## src/rtl/spike_decoder_pkg.sv

```systemverilog
// spike_decoder_pkg: shared types and constants for the spike decoder.
//   state_t        - decoder FSM states (IDLE, COLLECT, SCAN, DONE)
//   calc_window()  - encoding window length in clk cycles
//   LABEL_W        - width of one class label nibble
//   NO_SPIKE_LABEL - label reported when no neuron fired
package spike_decoder_pkg;

  typedef enum logic [1:0] {
    IDLE    = 2'd0,
    COLLECT = 2'd1,
    SCAN    = 2'd2,
    DONE    = 2'd3
  } state_t;

  localparam int LABEL_W = 4;
  localparam logic [LABEL_W-1:0] NO_SPIKE_LABEL = 4'hF;

  // One window spans T_WINDOW encoded slots, each followed by ENCODE_TIME idle slots.
  function automatic int calc_window(input int t_window, input int encode_time);
    return t_window * (encode_time + 1);
  endfunction

endpackage

```

## src/rtl/spike_counter_sat.sv

```systemverilog
// spike_counter_sat: one saturating per-neuron spike counter.
// Ports:
//   clk, rst - clock, synchronous active-high reset
//   en       - global enable; counter holds when low
//   clr      - clear to zero (takes priority over inc)
//   inc      - add one, sticking at the all-ones value
//   cnt      - current count
module spike_counter_sat
  import spike_decoder_pkg::*;
#(
  parameter int CNT_W = 8
) (
  input  logic             clk,
  input  logic             rst,
  input  logic             en,
  input  logic             clr,
  input  logic             inc,
  output logic [CNT_W-1:0] cnt
);

  localparam logic [CNT_W-1:0] CNT_MAX = '1;

  function automatic logic [CNT_W-1:0] sat_inc(input logic [CNT_W-1:0] v);
    return (v == CNT_MAX) ? v : v + 1'b1;
  endfunction

  always_ff @(posedge clk) begin
    if (rst) begin
      cnt <= '0;
    end else if (en) begin
      if (clr) begin
        cnt <= '0;
      end else if (inc) begin
        cnt <= sat_inc(cnt);
      end
    end
  end

endmodule

```

## src/rtl/spike_decoder.sv

```systemverilog
// spike_decoder: counts the out_spike lines of N_NEURON excitatory neurons
// over one encoding window, then scans the counts for the argmax neuron.
// Ports:
//   clk, rst     - clock, synchronous active-high reset
//   en           - global enable; all state freezes when low
//   start        - begin a decode (accepted in IDLE only)
//   in_spikes    - one spike bit per neuron, bit i = neuron i
//   busy         - high while collecting or scanning
//   done         - high for the single DONE cycle (stretches while en is low)
//   winner_idx   - index of the highest-count neuron (ties -> lowest index)
//   winner_cnt   - count of the winning neuron
//   no_spike     - all counts were zero in the last decode
// Optional (macro SPIKE_DECODER_LABEL_EN):
//   label_map    - nibble i is the class label of neuron i
//   winner_label - label of the winner, NO_SPIKE_LABEL when nothing fired
module spike_decoder
  import spike_decoder_pkg::*;
#(
  parameter int N_NEURON    = 100,
  parameter int ENCODE_TIME = 23,
  parameter int T_WINDOW    = 250,
  parameter int CNT_W       = 8,
  parameter int IDX_W       = 7
) (
  input  logic                  clk,
  input  logic                  rst,
  input  logic                  en,
  input  logic                  start,
  input  logic [N_NEURON-1:0]   in_spikes,
  output logic                  busy,
  output logic                  done,
  output logic [IDX_W-1:0]      winner_idx,
  output logic [CNT_W-1:0]      winner_cnt,
  output logic                  no_spike
`ifdef SPIKE_DECODER_LABEL_EN
  ,
  input  logic [N_NEURON*4-1:0] label_map,
  output logic [LABEL_W-1:0]    winner_label
`endif
);

  localparam int WIN   = calc_window(T_WINDOW, ENCODE_TIME);
  localparam int WIN_W = (WIN > 1) ? $clog2(WIN) : 1;
  localparam logic [WIN_W-1:0] WIN_LAST = WIN_W'(WIN - 1);
  localparam logic [IDX_W-1:0] IDX_LAST = IDX_W'(N_NEURON - 1);

  state_t             state, state_nxt;
  logic [WIN_W-1:0]   win_cnt;
  logic [IDX_W-1:0]   scan_idx;
  logic [IDX_W-1:0]   best_idx;
  logic [CNT_W-1:0]   best_cnt;
  logic [IDX_W-1:0]   nxt_best_idx;
  logic [CNT_W-1:0]   nxt_best_cnt;
  logic [CNT_W-1:0]   cand_cnt;
  logic [CNT_W-1:0]   cnt_arr [N_NEURON];
  logic               start_acc;
  logic               collect;
  logic               win_last;
  logic               scan_last;

  assign start_acc = (state == IDLE) && start;
  assign collect   = (state == COLLECT);
  assign win_last  = (win_cnt == WIN_LAST);
  assign scan_last = (scan_idx == IDX_LAST);

  // Collect: per-neuron saturating counters, cleared on an accepted start.
  for (genvar i = 0; i < N_NEURON; i++) begin : g_cnt
    spike_counter_sat #(.CNT_W(CNT_W)) u_cnt (
      .clk (clk),
      .rst (rst),
      .en  (en),
      .clr (start_acc),
      .inc (collect && in_spikes[i]),
      .cnt (cnt_arr[i])
    );
  end

  always_ff @(posedge clk) begin
    if (rst) begin
      state <= IDLE;
    end else begin
      state <= state_nxt;
    end
  end

  always_comb begin
    state_nxt = state;
    busy      = 1'b0;
    done      = 1'b0;
    case (state)
      IDLE:    if (en && start) state_nxt = COLLECT;
      COLLECT: begin
        busy = 1'b1;
        if (en && win_last) state_nxt = SCAN;
      end
      SCAN:    begin
        busy = 1'b1;
        if (en && scan_last) state_nxt = DONE;
      end
      DONE:    begin
        done = 1'b1;
        if (en) state_nxt = IDLE;
      end
      default: state_nxt = IDLE;
    endcase
  end

  // Scan: index 0 seeds the running best; later indices replace it only on
  // strictly greater counts, so ties keep the lowest index.
  always_comb begin
    cand_cnt     = cnt_arr[scan_idx];
    nxt_best_idx = best_idx;
    nxt_best_cnt = best_cnt;
    if ((scan_idx == '0) || (cand_cnt > best_cnt)) begin
      nxt_best_idx = scan_idx;
      nxt_best_cnt = cand_cnt;
    end
  end

  always_ff @(posedge clk) begin
    if (en && (state == SCAN)) begin
      best_idx <= nxt_best_idx;
      best_cnt <= nxt_best_cnt;
    end
  end

  // Result: loaded on the last scan step so it is valid while done is high.
  always_ff @(posedge clk) begin
    if (rst) begin
      win_cnt      <= '0;
      scan_idx     <= '0;
      winner_idx   <= '0;
      winner_cnt   <= '0;
      no_spike     <= 1'b0;
`ifdef SPIKE_DECODER_LABEL_EN
      winner_label <= '0;
`endif
    end else if (en) begin
      case (state)
        IDLE: begin
          if (start) begin
            win_cnt  <= '0;
            scan_idx <= '0;
          end
        end
        COLLECT: win_cnt <= win_cnt + 1'b1;
        SCAN: begin
          scan_idx <= scan_idx + 1'b1;
          if (scan_last) begin
            winner_idx   <= nxt_best_idx;
            winner_cnt   <= nxt_best_cnt;
            no_spike     <= (nxt_best_cnt == '0);
`ifdef SPIKE_DECODER_LABEL_EN
            winner_label <= (nxt_best_cnt == '0) ? NO_SPIKE_LABEL
                          : label_map[nxt_best_idx*LABEL_W +: LABEL_W];
`endif
          end
        end
        default: ;
      endcase
    end
  end

endmodule

```

## config.mk

```make
export PLATFORM = asap7
export DESIGN_NAME = spike_decoder
export DESIGN_NICKNAME = d
export VERILOG_FILES = /design/src/rtl/spike_decoder_pkg.sv /design/src/rtl/spike_counter_sat.sv /design/src/rtl/spike_decoder.sv
export SDC_FILE = /design/constraint.sdc
export NUM_CORES = 2
export LEC_CHECK = 0
export ABC_AREA = 1
export BUFFER_PORTS_ARGS = -buffer_cell BUFx2_ASAP7_75t_R
export CORE_MARGIN = 3
export CORE_UTILIZATION = 33
export CORNER = TC
export DETAILED_ROUTE_END_ITERATION = 12
export SYNTH_ARGS = -nofsm -noshare
export SYNTH_HDL_FRONTEND = slang
export SYNTH_SLANG_ARGS = --single-unit
```

## constraint.sdc

```tcl
# times in ps, capacitances in fF
create_clock -name clk -period 680 [get_ports clk]
set_input_delay 102 -clock clk [delete_from_list [all_inputs] [get_ports clk]]
set_output_delay 102 -clock clk [all_outputs]
set_load 10 [all_outputs]
```

==> impl_metrics.env <==
export IMPL_drt_total_wl_um=19200
export IMPL_path_cells="BUFx6f -> BUFx10 -> OA21x2 -> OA21x2 -> NOR2x1 -> OR2x2 -> NAND2x1 -> NAND2x1 -> INVx1 -> OAI21x1 -> NOR2x1 -> OAI21x1 -> NOR3x1 -> NAND2x1 -> AOI21x1 -> BUFx6f -> NAND2x1 -> NAND2x1 -> NAND2x1 -> NOR2x1 -> NAND3x1 -> AOI21x1"
export IMPL_synth_compound_area_share_pct=30.5
export IMPL_ff2ff_setup_slack_ps=15
export IMPL_cts_tree="done"
export IMPL_tightestPinTransition_ps=341
export IMPL_fin_crit_sh_pct=97.7
export IMPL_ys_flop_type="DFFHQNx1"
export IMPL_violations="slew limit"
export IMPL_crit_type="reg2reg"
export IMPL_yosysWarnings=1
export IMPL_synth_adder_area_share_pct=0
export IMPL_ys_ff_latch=853
export IMPL_gp_congestion=0.579
export IMPL_layout_drive_gt1_share_pct=20.6
export IMPL_hold_violations=0
export IMPL_fp_dieH_um=53.8
export IMPL_clock_skew_final_ps=11.9
export IMPL_worstPathArrival_ps=750
export IMPL_synth_distinct_cells=39
export IMPL_cts_setup_buffers=0
export IMPL_timing_rr_end="no_spike"
export IMPL_wire_per_inst_um=2.72
export IMPL_clk_pin_slew_ps=17
export IMPL_hold_path_class="in2reg"
export IMPL_ys_top_cells_by_count="INVx1, DFFHQNx1, NAND2x1"
export IMPL_synthXorXnorAreaFrac_pct=0.276
export IMPL_status="complete, but fails checks"
export IMPL_worstSetupEndpointType="flip-flop"
export IMPL_fin_nets=6659
export IMPL_diodes=0
export IMPL_fmax_mhz=1500
export IMPL_p_comb_share_pct=14.9
export IMPL_synth_area_leaders="DFFHQNx1, NAND2x1, INVx1"
export IMPL_synth_simple_area_share_pct=26.1
export IMPL_cp_startpoint="scan_idx[0]"
export IMPL_fin_tns_setup_ps=0
export IMPL_root_buffer="BUFx16f"
export IMPL_required_ps=765
export IMPL_cts_resized=0
export IMPL_num_rows=176
export IMPL_grt_max_degree=126
export IMPL_slew_headroom_pct=-6.57
export IMPL_clk_latency_ps=97
export IMPL_pwr_share_seq_pct=43.3
export IMPL_dieArea_um2=2900
export IMPL_worstPathMaxFanout=66
export IMPL_final_core_util_pct=34.9
export IMPL_cp_common_cell="NAND2x1"
export IMPL_dr_pass1_iters=4
export IMPL_power_internal_w=0.00263
export IMPL_syn_avg_cell_area_um2=0.115
export IMPL_cts_max_level=2
export IMPL_dp_hpwl_um=14200
export IMPL_cp_slowest_cell="DFFHQNx3"
export IMPL_drv_cap=0
export IMPL_yosysTopAreaCellShare_pct=33.0
export IMPL_finalSetupViolCount=0
export IMPL_io_pins=122
export IMPL_drtIter0Drc=883
export IMPL_cp_slowest_stage_delay_ps=76
export IMPL_ir_drop_mv=2.94
export IMPL_reg2reg_from="scan_idx[0]"
export IMPL_swShare_pct=26.4
export IMPL_slew_viol_final=36
export IMPL_cts_buffers=49
export IMPL_vias=55000
export IMPL_synth_top_cell_by_area="DFFHQNx1"
export IMPL_synth_most_common_cell="INVx1"
export IMPL_grt_use_total_pct=7.61
export IMPL_rsz0062_at_grt="false"
export IMPL_fp_dieW_um=53.8
export IMPL_grt_first_pass_wirelength_um=28100
export IMPL_reg2reg_depth=22
export IMPL_crit_path_end="no_spike"
export IMPL_postSynth_asyncResetShare_pct=0
export IMPL_core_um2=2270
export IMPL_ctsHoldBuffers=0
export IMPL_grt_overflow_total=0
export IMPL_p_clk_share_pct=41.7
export IMPL_syn_inst=6584
export IMPL_p_leak_nw=766
export IMPL_cp_start_kind="flip-flop"
export IMPL_drcViolationCount=0
export IMPL_clk_path_buf_depth=3
export IMPL_numClockSinks=853
export IMPL_ys_seq_area_share_pct=33.0
export IMPL_avgViaCountPerCell=7.82
export IMPL_areaGrowthSynthToFinish_pct=5.03
export IMPL_syn_nets=6688
export IMPL_grt_pass1_vias=48600
export IMPL_powerDensity_nw_per_um2=4510
export IMPL_p_sw_w=0.000944
export IMPL_detail_route_antenna_nets=0
export IMPL_start_util_pct=33.2
export IMPL_timing_final_crit_period_ps=665
export IMPL_netlist_area_um2=754
export IMPL_port_buffers=121
export IMPL_synth_comb_area_leader="compound AO/OA/AOI/OAI gates"
==> metal layers <==
metal / up-vias / global-route usage, % / part of all wire [%] / wire length (um)
M5: 4 / 1.23 / 2.3 / 435
M2: 30700 / 17.8 / 40 / 7660
M4: 228 / 1.80 / 8.4 / 1620
M7: - / 0 / 0 / 0
M3: 2487 / 15.9 / 49 / 9470
M1: 21700 / - / - / -
M6: 0 / 0 / 0 / 0
==> critical path: cells and delay by family, from the launching register on <==
family,cells,cell delay (ps)
AOI/OAI and AO/OA,6,164
buffers and inverters,4,124
DFF,1,76
and+or+nand+nor,12,222
==> sequential cells by signal (all words and copies together) (netlist names) <==
| register | flops |
|---|---|
| g_cnt.u_cnt.cnt | 800 |
| win_cnt | 13 |
| best_cnt | 8 |
| winner_cnt | 8 |
| best_idx | 7 |
| scan_idx | 7 |
| winner_idx | 7 |
| state | 2 |
| no_spike | 1 |
==> per-stage QoR <==
step / instance area (um^2) / cells / hold WS (ps) / setup WS, ps / power (W)
finish: 792 / 7037 / 50.6 / 15.3 / 0.00357
global route: 792 / 7037 / 41.9 / 0.965 / 0.00365
CTS: 792 / 7036 / 33.5 / 36.4 / 0.00359
detailed placement: 763 / 6944 / 61.1 / 45.9 / 0.00213
global placement: 763 / 6944 / 61.3 / 45.7 / 0.00213
floorplan: 754 / 6584 / 58.5 / 179 / 0.00206
==> layout by cell type, fill, tap and decap left out, drive strengths merged, types with 3 or more instances in the layout <==
| cell type | synthesis | routed |
|---|---|---|
| OR4 | 48 | 48 |
| AOI221 | 3 | 3 |
| AO21 | 431 | 431 |
| AND3 | 513 | 513 |
| OA21 | 424 | 424 |
| XOR2 | 13 | 13 |
| DFFHQN | 853 | 853 |
| OR3 | 80 | 80 |
| AOI22 | 16 | 16 |
| AO32 | 38 | 38 |
| BUF | 295 | 295 |
| OA211 | 238 | 238 |
| AOI211 | 126 | 126 |
| OR2 | 5 | 5 |
| OA22 | 60 | 60 |
| AND2 | 295 | 295 |
| AOI21 | 226 | 226 |
| INV | 1177 | 1187 |
| NOR3 | 9 | 9 |
| AO22 | 103 | 103 |
| OAI21 | 370 | 370 |
| NAND2 | 660 | 660 |
| NOR2 | 575 | 575 |
| NAND3 | 21 | 21 |
==> power groups by stage <==
stage               Combinational, W  Sequential [W]  Clock (W)
CTS                         0.000532         0.00155    0.00150
global placement            0.000528         0.00160          0
finish                      0.000534         0.00155    0.00149
detailed placement          0.000530         0.00160          0
global route                0.000559         0.00155    0.00155
floorplan                   0.000470         0.00159          0
==> final cells by class <==
| type | count | area (um^2) |
|---|---|---|
| multi-input cells | 4259 | 429 |
| repair buffers | 215 | 20.5 |
| inverters | 1177 | 51.9 |
| fillers | 10600 | 1480 |
| well taps | 441 | 12.9 |
| clock inverters | 12 | 1.68 |
| flip-flops and latches | 853 | 249 |
| clock buffers | 80 | 27.7 |
==> kinds of logic (layout without fill, tap and decap cells) <==
| family | Yosys count | after routing |
|---|---|---|
| simple gates | 2209 | 2209 |
| compound gates | 2037 | 2037 |
| buf+inv | 1472 | 1484 |
| flops | 853 | 853 |
| xor+xnor | 13 | 13 |
==> worst min-delay path by stage <==
stage	endpoint	startpoint	slack, ps	depth (start not counted)
finish	g_cnt[79].u_cnt.cnt[0]	in_spikes[79]	51	3
detailed placement	g_cnt[17].u_cnt.cnt[7]	g_cnt[17].u_cnt.cnt[7]	61	1
floorplan	g_cnt[17].u_cnt.cnt[7]	g_cnt[17].u_cnt.cnt[7]	58	1
global placement	g_cnt[98].u_cnt.cnt[7]	g_cnt[98].u_cnt.cnt[7]	61	1
CTS	g_cnt[47].u_cnt.cnt[0]	in_spikes[47]	33	3
global route	g_cnt[47].u_cnt.cnt[0]	in_spikes[47]	42	3
Note: power is estimated with default switching activity, not from simulation.
